## src/rtl/dmem_arbiter.sv

```systemverilog
// dmem_arbiter: shares the single-port data RAM between the pipeline M-stage
// (CPU) and an external requester (EXT: loader or debug DMA). One RAM access
// is made per cycle. The CPU wins by default. Two mechanisms guarantee EXT
// forward progress:
//   - a starvation counter, which forces an EXT grant after MAX_WAIT refusals;
//   - a lock bit, which lets EXT keep the RAM for a bounded burst.
// stall_M tells the pipeline to hold whenever EXT owns the RAM.
//
// Optional feature macro: DMEM_ARB_STATS_EN adds the conflict_cnt and
// ext_grant_cnt statistics outputs. When it is undefined those ports do not
// exist.
//
// Handshake: ext_req is held high until ext_gnt. ext_gnt=1 means the EXT
// access is performed at the coming clock edge. For a read, ext_rvalid and
// ext_rdata follow one cycle later. The CPU side has no handshake: stall_M=1
// means the CPU access was not performed this cycle.
module dmem_arbiter #(
  parameter int DATA_W    = 32,
  parameter int ADDR_W    = 32,
  parameter int MAX_WAIT  = 4,
  parameter int MAX_BURST = 8
) (
  input  logic              clk,
  input  logic              reset,
  input  logic              memRead_M,
  input  logic              memWrite_M,
  input  logic [ADDR_W-1:0] ALU_out_M,
  input  logic [DATA_W-1:0] writeData_M,
  output logic [DATA_W-1:0] read_data_M,
  output logic              stall_M,
  input  logic              ext_req,
  input  logic              ext_we,
  input  logic              ext_lock,
  input  logic [ADDR_W-1:0] ext_addr,
  input  logic [DATA_W-1:0] ext_wdata,
  output logic              ext_gnt,
  output logic              ext_rvalid,
  output logic [DATA_W-1:0] ext_rdata,
  output logic [ADDR_W-1:0] ram_a,
  output logic [DATA_W-1:0] ram_wd,
  output logic              ram_we,
  input  logic [DATA_W-1:0] ram_rd,
  output logic              o_dbg_state
`ifdef DMEM_ARB_STATS_EN
  ,
  output logic [15:0]       conflict_cnt,
  output logic [15:0]       ext_grant_cnt
`endif
);

  localparam int WAIT_W  = $clog2(MAX_WAIT + 1);
  localparam int BURST_W = $clog2(MAX_BURST + 1);
  localparam logic [WAIT_W-1:0]  WAIT_MAX  = WAIT_W'(MAX_WAIT);
  localparam logic [BURST_W-1:0] BURST_MAX = BURST_W'(MAX_BURST);
  localparam logic [BURST_W-1:0] BURST_ONE = BURST_W'(1);

  typedef enum logic {
    CPU_OWN   = 1'b0,
    EXT_BURST = 1'b1
  } state_t;

  state_t             r_state;
  state_t             w_state_nxt;
  logic [BURST_W-1:0] r_burst_cnt;
  logic [BURST_W-1:0] w_burst_nxt;
  logic [WAIT_W-1:0]  r_wait_cnt;
  logic               w_cpu_req;
  logic               w_owner_ext;

  assign w_cpu_req   = memRead_M | memWrite_M;
  assign o_dbg_state = r_state;

  // While reset is low, the owner is forced to the CPU.
  // Otherwise EXT owns the RAM when it requests and any of these holds:
  //   - the CPU is idle;
  //   - EXT has been starved for MAX_WAIT cycles;
  //   - EXT is inside a locked burst.
  assign w_owner_ext = reset && ext_req &&
                       (!w_cpu_req || (r_wait_cnt == WAIT_MAX) || (r_state == EXT_BURST));

  // State register: FSM state and the burst grant counter.
  always_ff @(posedge clk or negedge reset) begin
    if (!reset) begin
      r_state     <= CPU_OWN;
      r_burst_cnt <= '0;
    end else begin
      r_state     <= w_state_nxt;
      r_burst_cnt <= w_burst_nxt;
    end
  end

  // Next-state logic.
  // burst_cnt counts the locked grants in the current burst. The FSM leaves
  // EXT_BURST on the edge where that count reaches MAX_BURST, so a burst never
  // exceeds MAX_BURST consecutive grants. The following cycle goes to the CPU
  // if it is requesting.
  always_comb begin
    w_state_nxt = r_state;
    w_burst_nxt = r_burst_cnt;
    case (r_state)
      CPU_OWN: begin
        if (w_owner_ext && ext_lock) begin
          w_burst_nxt = BURST_ONE;
          w_state_nxt = (BURST_ONE == BURST_MAX) ? CPU_OWN : EXT_BURST;
        end
      end
      EXT_BURST: begin
        if (w_owner_ext && ext_lock && (r_burst_cnt < BURST_MAX)) begin
          w_burst_nxt = r_burst_cnt + BURST_ONE;
          w_state_nxt = ((r_burst_cnt + BURST_ONE) == BURST_MAX) ? CPU_OWN : EXT_BURST;
        end else begin
          w_state_nxt = CPU_OWN;
        end
      end
      default: w_state_nxt = CPU_OWN;
    endcase
  end

  // Output logic: grant, stall and the RAM port mux, all driven by the owner.
  always_comb begin
    ext_gnt     = w_owner_ext;
    stall_M     = w_cpu_req && w_owner_ext;
    ram_a       = w_owner_ext ? ext_addr  : ALU_out_M;
    ram_wd      = w_owner_ext ? ext_wdata : writeData_M;
    ram_we      = reset && (w_owner_ext ? ext_we : (memWrite_M && !stall_M));
    read_data_M = ram_rd;
  end

  // Starvation counter.
  // It counts refused EXT cycles and saturates at MAX_WAIT. It is cleared
  // when EXT is granted or stops requesting, so a forced release restarts it
  // at 0.
  always_ff @(posedge clk or negedge reset) begin
    if (!reset) begin
      r_wait_cnt <= '0;
    end else if (ext_req && !w_owner_ext) begin
      if (r_wait_cnt != WAIT_MAX) r_wait_cnt <= r_wait_cnt + WAIT_W'(1);
    end else begin
      r_wait_cnt <= '0;
    end
  end

  // EXT read return path: the data is captured one cycle after a read grant.
  always_ff @(posedge clk or negedge reset) begin
    if (!reset) begin
      ext_rvalid <= 1'b0;
      ext_rdata  <= '0;
    end else begin
      ext_rvalid <= w_owner_ext && !ext_we;
      if (w_owner_ext && !ext_we) ext_rdata <= ram_rd;
    end
  end

`ifdef DMEM_ARB_STATS_EN
  // Saturating statistics: cycles with a CPU stall, and EXT grants.
  always_ff @(posedge clk or negedge reset) begin
    if (!reset) begin
      conflict_cnt  <= '0;
      ext_grant_cnt <= '0;
    end else begin
      if (stall_M && (conflict_cnt != 16'hFFFF)) conflict_cnt <= conflict_cnt + 16'd1;
      if (ext_gnt && (ext_grant_cnt != 16'hFFFF)) ext_grant_cnt <= ext_grant_cnt + 16'd1;
    end
  end
`endif

endmodule

```

## config.mk

```make
export PLATFORM = ihp-sg13g2
export DESIGN_NAME = dmem_arbiter
export DESIGN_NICKNAME = d
export VERILOG_FILES = /design/src/rtl/dmem_arbiter.sv
export SDC_FILE = /design/constraint.sdc
export NUM_CORES = 1
export LEC_CHECK = 0
export ABC_AREA = 1
export BUFFER_PORTS_ARGS = -buffer_cell sg13g2_buf_1
export CAP_MARGIN = 20
export CELL_PAD_IN_SITES_DETAIL_PLACEMENT = 1
export CELL_PAD_IN_SITES_GLOBAL_PLACEMENT = 2
export CORE_MARGIN = 20
export CORE_UTILIZATION = 21
export DETAILED_ROUTE_END_ITERATION = 7
export PLACE_DENSITY_LB_ADDON = 0.25
export SYNTH_ARGS = -nofsm -noshare
export SYNTH_HDL_FRONTEND = slang
export SYNTH_SLANG_ARGS = --single-unit
```

## constraint.sdc

```tcl
create_clock -name clk -period 2.1 [get_ports clk]
set_input_delay 0.105 -clock clk [delete_from_list [all_inputs] [get_ports clk]]
set_output_delay 0.105 -clock clk [all_outputs]
set_load 0.01 [all_outputs]
```

# == Word level (Yosys, flattened, before mapping) ==
# Cells that the tools add are included.
# word_totals
ff_bits,41
inputBits,167
output_inout_bits,133
word_cells,44
# classes
addsub,2
n_lt_le_gt_ge,1
eq_ne,6
n_mux,12
bitwise,2
reduce_logical,16
# op_table
cell,n
2-to-1 mux 32 bit,2
logical AND 1 bit,9
2-to-1 mux 4 bit,2
one-hot mux 4 bit (2 select lines),1
2-to-1 mux 3 bit,2
adder 4 x 1 -> 4 bit (second input constant),1
equality test 4 bit (second input constant),1
zero test 1 bit,4
less-than comparator 4 bit (second input constant),1
2-to-1 mux 1 bit,4
inequality test 2 x 1 -> 1 bit (second input constant),2
adder 3 x 1 -> 3 bit (second input constant),1
equality test 3 bit (second input constant),1
inequality test 3 bit (second input constant),1
logical OR 1 bit,2
inequality test 2 bit (second input constant),1
one-hot mux 1 bit (2 select lines),1
AND reduction 2 bit,1
NOT 1 bit,1
bitwise OR 1 bit,1

# == Logic depth before layout (Yosys ltp) ==
# Gate-level depths: netlist of the first run.
# depth
depth_word,10
depth_mapped,9
mapped_depth_nobuf,7

# == Worst setup path after synthesis of the first run ==
# No wires, ideal clock.
# synth_path
path_kind,reg2out
startpoint,"register r_state, in the netlist o_dbg_state"
endpoint,output port ram_a[13]
arrival_ns,0.924
required_time_ns,1.995
slack_ns,1.071
path_stages_with_launch,7
n_path_buf,2
path_cell_list,dfrbpq_1 nor2_1 nand2_1 nand2_2 buf_4 buf_4 mux2_1
# synth_between
elab_chain_cells,3
# synth_rtl
element,line_no,source
from (decl),62,state_t r_state;
from (signal assigned),87,r_state <= w_state_nxt;
logical OR 1 bit,79,(!w_cpu_req || (r_wait_cnt == WAIT_MAX) || (r_state == EXT_BURST));
logical AND 1 bit,78,assign w_owner_ext = reset && ext_req &&
2-to-1 mux 32 bit,123,ram_a = w_owner_ext ? ext_addr : ALU_out_M;
to (decl),39,"output logic [ADDR_W-1:0] ram_a,"
# Every way passes these cells.

# == Worst setup path in the final report of the first run ==
# Same ends and word-level chain as after synthesis.

==> reports/qor.yml, run 1 <==
run_status:
  outcome: "complete, no violations"
setup_path:
  crit_family: "buffers and inverters"
  critPathBufInv: 3
  required_ps: 2000
  worst_ep_arrival_time_ps: 1530
  slowest_stage: "buf_1"
  start_kind: "flip-flop"
  crit_fanout: 8
  cpMostUsedCell: "buf_1"
  critPathMaxStageDelay_ps: 250
  path_cells: "nor2_1 -> nand2_1 -> nand2_2 -> buf_1 -> buf_1 -> mux2_1 -> buf_1"
  critPathKind: "flip-flop to output pin"
  crit_path_end_kind: "output pin"
synthesis:
  syn_nets: 461
  yosys.area_share.simple: 0.113
  syn_area_mm2: 0.00467
  synthMuxAreaShare: 0.249
  ys.flop_type: "dfrbpq_1"
  synth_xor_xnor_area_share: 0.00311
  yosys_warnings: 1
  synth-seq-cells: 41
  syn_area_per_cell_um2: 15.9
  ys_types: 19
  synth_comb_area_leader: "multiplexers"
  synth_compound_area_frac: 0.0719
  netlist_instances: 294
  ys_seq_area_frac: 0.430
drt:
  vias: 2817
  routed_wl_um: 19000
  first_iter_violations: 67
  ant_nets: 0
  first_pass_iters: 4
  routedWlPerCell_um: 32.1
  drcViolationCount: 0
  viasPerCell: 4.77
timing:
  finalHoldViolCount: 0
  slew_headroom: 0.899
  rsz0062_at_grt: "no"
  drv_fanout: 0
  setup_tns_ps: 0
  fin_crit_ps: 1640
  finalClockSkew_ps: 3.50
  tightest_slew_ps: 253
  drv_slew: 0
  fmax_mhz: 610
  setup_viol: 0
  fin_ws_ps: 460
  fin_crit_sh: 0.781
placement:
  dp_slack_ps: 630
  post-dp-hpwl_um: 17200
  port_buffers: 299
  place.gp.congestion: 0.623
clock_tree:
  cts.repair.resized: 0
  clockBufferDepth: 2
  cts_hold_buf: 0
  clk_pin_slew_ps: 30
  post_cts.repair.setup_buffers: 0
  htree_levels: 3
  tritoncts: "done"
  numClockSinks: 41
  numCtsBuffers: 9
  root_buffer: "buf_8"
  insertion_delay_ps: 170
power_and_ir_drop:
  power.internal_mw: 1.88
  combPwrFrac: 0.221
  switching_share: 0.233
  p_leak_nw: 872
  ir_drop_mv: 3.37
  p_sw_mw: 0.571
  pwr-share-clk: 0.222
  cellPowerDensity_mw_per_mm2: 355
  pwr-share-seq: 0.557
grt:
  grt_max_degree: 9
  first_global_vias: 3140
  antenna_found_initial: 0
  grt_pass1_wl_um: 26600
  gr-total-overflow: 0
  grt_usage: 0.0690
floorplanning:
  die_y_um: 189
  dieArea_mm2: 0.0358
  initial_core_util: 0.219
  taps: 0
  rows: 38
  dieWidth_um: 189
  core-area_mm2: 0.0214
  boundaryPins: 300
cells_and_area:
  synthToLayoutAreaGrowth_pct: 47.8
  nets: 753
  n_antenna_cell: 0
  fillCellCount: 1675
  drive_gt1_frac: 0.0288
worst_hold_path:
  hold_class: "input port to flip-flop"
flow_run:
  drv_cap: 0
-- final cells by class --
| class | count | area, µm² | share of cell area |
|---|---|---|---|
| clock inverter | 7 | 38.1 | 0.00552 |
| clock buffer | 9 | 212 | 0.0308 |
| timing repair buffer | 327 | 2400 | 0.347 |
| sequential | 41 | 2010 | 0.291 |
| inverter | 38 | 207 | 0.0300 |
| multi-input combinational | 169 | 2040 | 0.295 |
-- cell usage in the layout (no fill, tap or decap) --
master    netlist  final
nand2_2         1      1
mux2_1         64     64
nor2_1          5      5
nand4_1         5      5
buf_1          33    322
buf_2           4      4
dfrbpq_1       41     41
a21oi_1         3      3
nor2_2          2      2
xor2_1          1      1
nand2_1        47     47
nand3_1         1      1
buf_8           1     10
nor2b_1         2      2
nor3_1          3      3
inv_1          38     45
o21ai_1        34     34
nand2b_1        1      1
-- synth_stat cells (2+ instances only) --
master | n | area, µm²
nor2_1 | 5 | 36.3
mux2_1 | 64 | 1160
buf_1 | 33 | 240
o21ai_1 | 34 | 308
nor2b_1 | 2 | 18.1
nor2_2 | 2 | 21.8
buf_4 | 8 | 116
nand4_1 | 5 | 54.4
dfrbpq_1 | 41 | 2010
nor3_1 | 3 | 27.2
a21oi_1 | 3 | 27.2
buf_2 | 4 | 36.3
nand2_1 | 47 | 341
inv_1 | 38 | 207
-- worst min-delay path: cells and delay by family --
kind	cells	cell delay, ps
buffers and inverters	1	60
AND/OR/NAND/NOR	1	40
AO/OA/AOI/OAI	1	40
-- path summary, 6_finish.rpt --
check,cells after the start,slack [ps],from,to
max in group asynchronous,5,980,reset,r_burst_cnt[1]
worst min-delay path,3,100,ram_rd[27],ext_rdata[27]
worst max register to register,9,690,r_wait_cnt[0],ext_rdata[8]
min in group asynchronous,1,230,reset,ext_rdata[8]
worst min register to register,2,300,ext_rdata[13],ext_rdata[13]
worst max-delay path,7,460,o_dbg_state,ram_a[13]
-- registers in the layout (all words and copies together) (netlist names) --
signal	cells
ext_rdata	32
r_burst_cnt	4
r_wait_cnt	3
ext_rvalid	1
o_dbg_state	1
-- through the flow --
step                utilization  area, µm²  hold WS (ps)  total power [mW]  std cells
global placement          0.311       6650           275              1.92        575
detailed placement        0.311       6650           287              1.93        575
floorplan                     -       4670           202              1.62        294
global route              0.323       6900           102              2.58        591
finish                    0.323       6900           102              2.45        591
CTS                       0.323       6900          90.4              2.49        591
-- cell families after synthesis --
kind of cell	count (synthesis)
compound gates	37
simple gates	67
mux	64
xor+xnor	1
buf+inv	84
flops	41
-- per-layer routing --
| metal | GRT usage | vias up | wire length (µm) |
|---|---|---|---|
| Metal1 | - | 1550 | - |
| Metal2 | 0.182 | 1259 | 11100 |
| Metal3 | 0.103 | 6 | 7860 |
| Metal4 | 0 | 2 | 10 |
| Metal5 | 0 | - | 0 |
-- power groups by stage --
stage / clock network, mW / logic (mW) / registers (mW)
5_1_grt: 0.590 / 0.609 / 1.38
6_report: 0.545 / 0.541 / 1.36
3_3_place_gp: 0 / 0.549 / 1.37
4_1_cts: 0.565 / 0.560 / 1.37
2_1_floorplan: 0 / 0.224 / 1.40
3_5_place_dp: 0 / 0.560 / 1.37
Note: power is estimated with default switching activity, not from simulation.
==> run 2, diff against run 1 <==
Settings changed: CORE_UTILIZATION 21 to 18.
Clock period 2.1 ns to 1.3 ns, I/O delays scaled along.
==> run 2 against run 1 <==
Compared with the run above:
- power rose by 63%
- critical path type unchanged
- register-to-register slack got worse by 550 ps
- final cell count rose by 1.9%
- via count rose by 3.6%
- wire length rose by 3.0%
- die area rose by 13%
==> reports/qor.yml, run 2 (synthesized netlist as in run 1, its figures left out) <==
placement:
  place_inst: 579
  place.gp.congestion: 0.573
  dp_slack_ps: -44.5
  port_buffers: 299
  post-dp-hpwl_um: 17600
  place_area_mm2: 0.00683
drt:
  routed_wl_um: 19600
  first_pass_iters: 4
  drcViolationCount: 0
  first_iter_violations: 108
  vias: 2918
  ant_nets: 0
  routedWlPerCell_um: 32.5
  viasPerCell: 4.85
setup_path:
  slowest_stage: "dfrbpq_2"
  cpMostUsedCell: "nand2_2"
  critPathMaxStageDelay_ps: 190
  required_ps: 1240
  path_cells: "nor2_2 -> nand2_2 -> nand2_2 -> nand2_2 -> buf_8 -> buf_4 -> buf_8 -> mux2_1 -> buf_2"
  worst_ep_arrival_time_ps: 1150
  endpoint: "ram_wd[19]"
  crit_path_end_kind: "output pin"
  crit_start: "r_wait_cnt[1]"
  crit_cells: 9
  crit_family: "buffers and inverters"
  rr_startpoint: "r_wait_cnt[1]"
  r2r_slack_ps: 140
  critPathBufInv: 4
  critPathKind: "flip-flop to output pin"
  reg2regPathDepth: 10
  start_kind: "flip-flop"
  r2r-end: "ext_rdata[1]"
  crit_fanout: 8
power_and_ir_drop:
  ir_drop_mv: 4.37
  finalPower_mw: 3.99
  p_leak_nw: 1090
  cellPowerDensity_mw_per_mm2: 549
floorplanning:
  boundaryPins: 300
  rows: 41
  taps: 0
  die_y_um: 201
  initial_core_util: 0.187
  dieArea_mm2: 0.0404
  core-area_mm2: 0.0249
  dieWidth_um: 201
run_status:
  outcome: "complete, no violations"
timing:
  drv_fanout: 0
  finalClockSkew_ps: 1.58
  fmax_mhz: 821
  setup_tns_ps: 0
  fin_ws_ps: 81.5
  finalHoldViolCount: 0
  rsz0062_at_grt: "yes"
  fin_crit_ps: 1220
  fin_crit_sh: 0.937
  drv_slew: 0
  slew_headroom: 0.899
  tightest_slew_ps: 252
  setup_viol: 0
cells_and_area:
  n_antenna_cell: 0
  instances_no_fill: 602
  drive_gt1_frac: 0.103
  regMostFlops: "ext_rdata"
  largest_registers: "ext_rdata x32, r_burst_cnt x4, r_wait_cnt x3"
  nets: 764
  largest_reg_flops: 32
  post-route-cell-area_mm2: 0.00727
  final_common_cell: "buf_1"
  final_cell_mix: "293 x buf_1, 64 x mux2_1, 45 x nand2_1, 45 x inv_1, 39 x dfrbpq_1"
  synthToLayoutAreaGrowth_pct: 55.7
flow_run:
  drv_cap: 0
clock_tree:
  root_buffer: "buf_8"
  insertion_delay_ps: 170
  clk_pin_slew_ps: 30
  numClockSinks: 41
  tritoncts: "done"
  numCtsBuffers: 9
  htree_levels: 3
  clockBufferDepth: 2
grt:
  metal4_usage: 0.000774
  grt_max_degree: 9
  grtUsagemetal3: 0.0837
  grt_pass1_wl_um: 26300
  busiest_layer: "Metal2"
  antenna_found_initial: 0
  gr-total-overflow: 0
  grt_usage: 0.0604
  use_metal2: 0.166
  first_global_vias: 3257
worst_hold_path:
  hold_class: "input port to flip-flop"
-- run 2: cell count changes in the layout (fill, tap and decap cells not counted), sizes merged --
cell,delta
buf,+11
-- run 2: worst min-delay path by stage --
stage,end,startpoint,depth (start not counted)
after floorplan,ext_rdata[0],reset,0
after global placement,ext_rdata[26],ram_rd[26],3
after detailed placement,ext_rdata[31],ram_rd[31],3
after CTS,ext_rdata[26],ram_rd[26],3
after global routing,ext_rdata[20],ram_rd[20],3
final,ext_rdata[31],ram_rd[31],3
-- run 2: worst register-to-register path: stages (launching register included) --
cell	delay, ps
dfrbpq_2	190
nor2_2	70
nand2_2	70
nand2_2	50
nand2_2	70
nor2_2	140
buf_8	130
buf_8	70
buf_2	110
nand2_1	70
o21ai_1	40
-- run 2: per-stage QoR --
| stage | hold slack, ps | utilization |
|---|---|---|
| after floorplan | 162 | - |
| after global placement | 233 | 0.274 |
| after detailed placement | 244 | 0.274 |
| after CTS | 47.6 | 0.286 |
| after global routing | 45.4 | 0.292 |
| final | 59.4 | 0.292 |
-- run 2: cell type report --
| class | count | area, µm² |
|---|---|---|
| clock buffers | 9 | 212 |
| clock inverters | 7 | 38.1 |
| fillers | 1921 | 17700 |
| inverters | 38 | 207 |
| multi-input cells | 169 | 2050 |
| flip-flops and latches | 41 | 2010 |
| repair buffers | 338 | 2750 |
-- run 2: what timing repair did --
action                                  4_1_cts  5_1_grt
setup buffers                                 1        6
pin swaps                                     0        1
endpoints found under the setup margin       47       53
resized for setup                            12       30
hold buffers                                  0        0
-- run 2: power by group --
group | total [mW] | internal [mW] | switching [mW]
Combinational | 0.922 | 0.447 | 0.474
Clock | 0.877 | 0.525 | 0.351
Sequential | 2.19 | 2.10 | 0.0904
-- run 2: per-layer routing --
metal | share of wire | wire, µm | vias to the layer above
Metal5 | 0 | 0 | -
Metal2 | 0.62 | 12200 | 1327
Metal1 | - | - | 1577
Metal4 | 0.0067 | 132 | 0
Metal3 | 0.37 | 7250 | 14
==> run 3, diff against run 2 <==
Settings changed: REMOVE_ABC_BUFFERS set to 1.
==> run 3 against run 2 <==
Compared with the run above:
- power grew 0.57%
- global-route usage grew 0.20 points
- die area is the same
==> reports/qor.yml, run 3 (synthesized netlist as in run 1, its figures left out) <==
floorplanning:
  rows: 41
  taps: 0
  boundaryPins: 300
  dieArea_mm2: 0.0404
  initial_core_util: 0.187
  dieWidth_um: 201
  core-area_mm2: 0.0249
  die_y_um: 201
placement:
  dp_slack_ps: 30.3
  place.gp.congestion: 0.604
  port_buffers: 299
  post-dp-hpwl_um: 17900
  place_area_mm2: 0.00683
clock_tree:
  clockBufferDepth: 2
  insertion_delay_ps: 180
  cts_hold_buf: 0
  htree_levels: 3
  clk_pin_slew_ps: 30
  tritoncts: "done"
  numCtsBuffers: 9
  numClockSinks: 41
  root_buffer: "buf_8"
drt:
  wl_metal3_um: 11400
  routed_wl_um: 19900
  routedWlPerCell_um: 32.7
  route.metal4.wl_um: 29
  ant_nets: 0
  drcViolationCount: 0
  first_iter_violations: 104
  first_pass_iters: 4
  drt-metal2-wl_um: 8470
  viasPerCell: 4.83
  vias: 2934
power_and_ir_drop:
  ir_drop_mv: 6.72
  p_sw_mw: 0.939
  cellPowerDensity_mw_per_mm2: 547
  power.internal_mw: 3.07
  switching_share: 0.234
  pwr-share-clk: 0.220
  combPwrFrac: 0.231
  pwr-share-seq: 0.549
  finalPower_mw: 4.01
  p_leak_nw: 1080
grt:
  first_global_vias: 3204
  grt_pass1_wl_um: 27100
  busiest_layer: "Metal2"
  use_metal2: 0.130
  metal4_usage: 0
  grtUsagemetal3: 0.120
  antenna_found_initial: 0
  gr-total-overflow: 0
  grt_usage: 0.0625
  grt_max_degree: 9
cells_and_area:
  final_cell_mix: "298 x buf_1, 64 x mux2_1, 45 x nand2_1, 45 x inv_1, 40 x dfrbpq_1"
  final_common_cell: "buf_1"
  largest_registers: "ext_rdata x32, r_burst_cnt x4, r_wait_cnt x3"
  synthToLayoutAreaGrowth_pct: 57.1
  n_antenna_cell: 0
  regMostFlops: "ext_rdata"
  largest_reg_flops: 32
  post-route-cell-area_mm2: 0.00734
  nets: 770
  drive_gt1_frac: 0.102
run_status:
  outcome: "complete, no violations"
flow_run:
  drv_cap: 0
setup_path:
  crit_fanout: 7
  crit_path_end_kind: "output pin"
  required_ps: 1240
  reg2regPathDepth: 11
  critPathKind: "flip-flop to output pin"
  start_kind: "flip-flop"
  worst_ep_arrival_time_ps: 1140
worst_hold_path:
  holdPathStages: 3
  hold_class: "input port to flip-flop"
timing:
  fin_crit_sh: 0.930
  finalHoldViolCount: 0
  drv_fanout: 0
  setup_viol: 0
  fin_crit_ps: 1210
  tightest_slew_ps: 244
  drv_slew: 0
  slew_headroom: 0.903
  fin_ws_ps: 91.5
  fmax_mhz: 827
  finalClockSkew_ps: 3.62
  rsz0062_at_grt: "yes"
  whs_ps: 58.5
[run 3: path summary, 6_finish.rpt]
| kind | endpoint | start | slack (ps) |
|---|---|---|---|
| min in group asynchronous | r_burst_cnt[2] | reset | 280 |
| max reg2reg | ext_rdata[13] | r_wait_cnt[1] | 140 |
| max | ram_a[30] | r_wait_cnt[1] | 90 |
| min reg2reg | r_wait_cnt[0] | r_wait_cnt[0] | 270 |
| max in group asynchronous | ext_rdata[25] | reset | 490 |
| min | ext_rdata[21] | ram_rd[21] | 60 |
[run 3: layout make-up]
class	count	area, µm²
clock inverters	7	38.1
clock buffers	9	212
multi-input cells	169	2050
repair buffers	344	2820
flip-flops and latches	41	2010
fillers	1919	17600
inverters	38	207
[run 3: layer usage]
layer,share of wire,up-vias
Metal3,0.57,12
Metal4,0.0015,0
Metal5,0,-
Metal1,-,1585
Metal2,0.43,1337
[run 3: power by group through the flow]
| stage | clock, mW | sequential (mW) | combinational [mW] |
|---|---|---|---|
| 2_1_floorplan | 0 | 2.26 | 0.329 |
| 3_3_place_gp | 0 | 2.22 | 0.922 |
| 3_5_place_dp | 0 | 2.21 | 0.933 |
| 4_1_cts | 0.912 | 2.21 | 0.934 |
| 5_1_grt | 0.964 | 2.23 | 1.04 |
| 6_report | 0.882 | 2.20 | 0.928 |
[run 3: worst max-delay path, cell delays in order (launching register included)]
cell and delay, ps:
dfrbpq_1 180, nor2_2 80, nand2_2 70, nand2_2 60
nand2_2 60, buf_8 90, buf_8 80, buf_2 100
mux2_1 140, buf_1 100
[run 3: per-stage QoR]
stage / utilization / instances / setup TNS (ps)
3_5_place_dp: 0.274 / 584 / 0
4_1_cts: 0.287 / 604 / 0
6_report: 0.294 / 608 / 0
3_3_place_gp: 0.274 / 584 / 0
2_1_floorplan: - / 248 / -58300
5_1_grt: 0.294 / 608 / -217
[run 3: repair_timing]
| action | 4_1_cts | 5_1_grt |
|---|---|---|
| endpoints found under the setup margin | 63 | 93 |
| cloned | 0 | 0 |
| resized for setup | 16 | 31 |
| pin swaps | 2 | 2 |
| setup buffers | 4 | 5 |
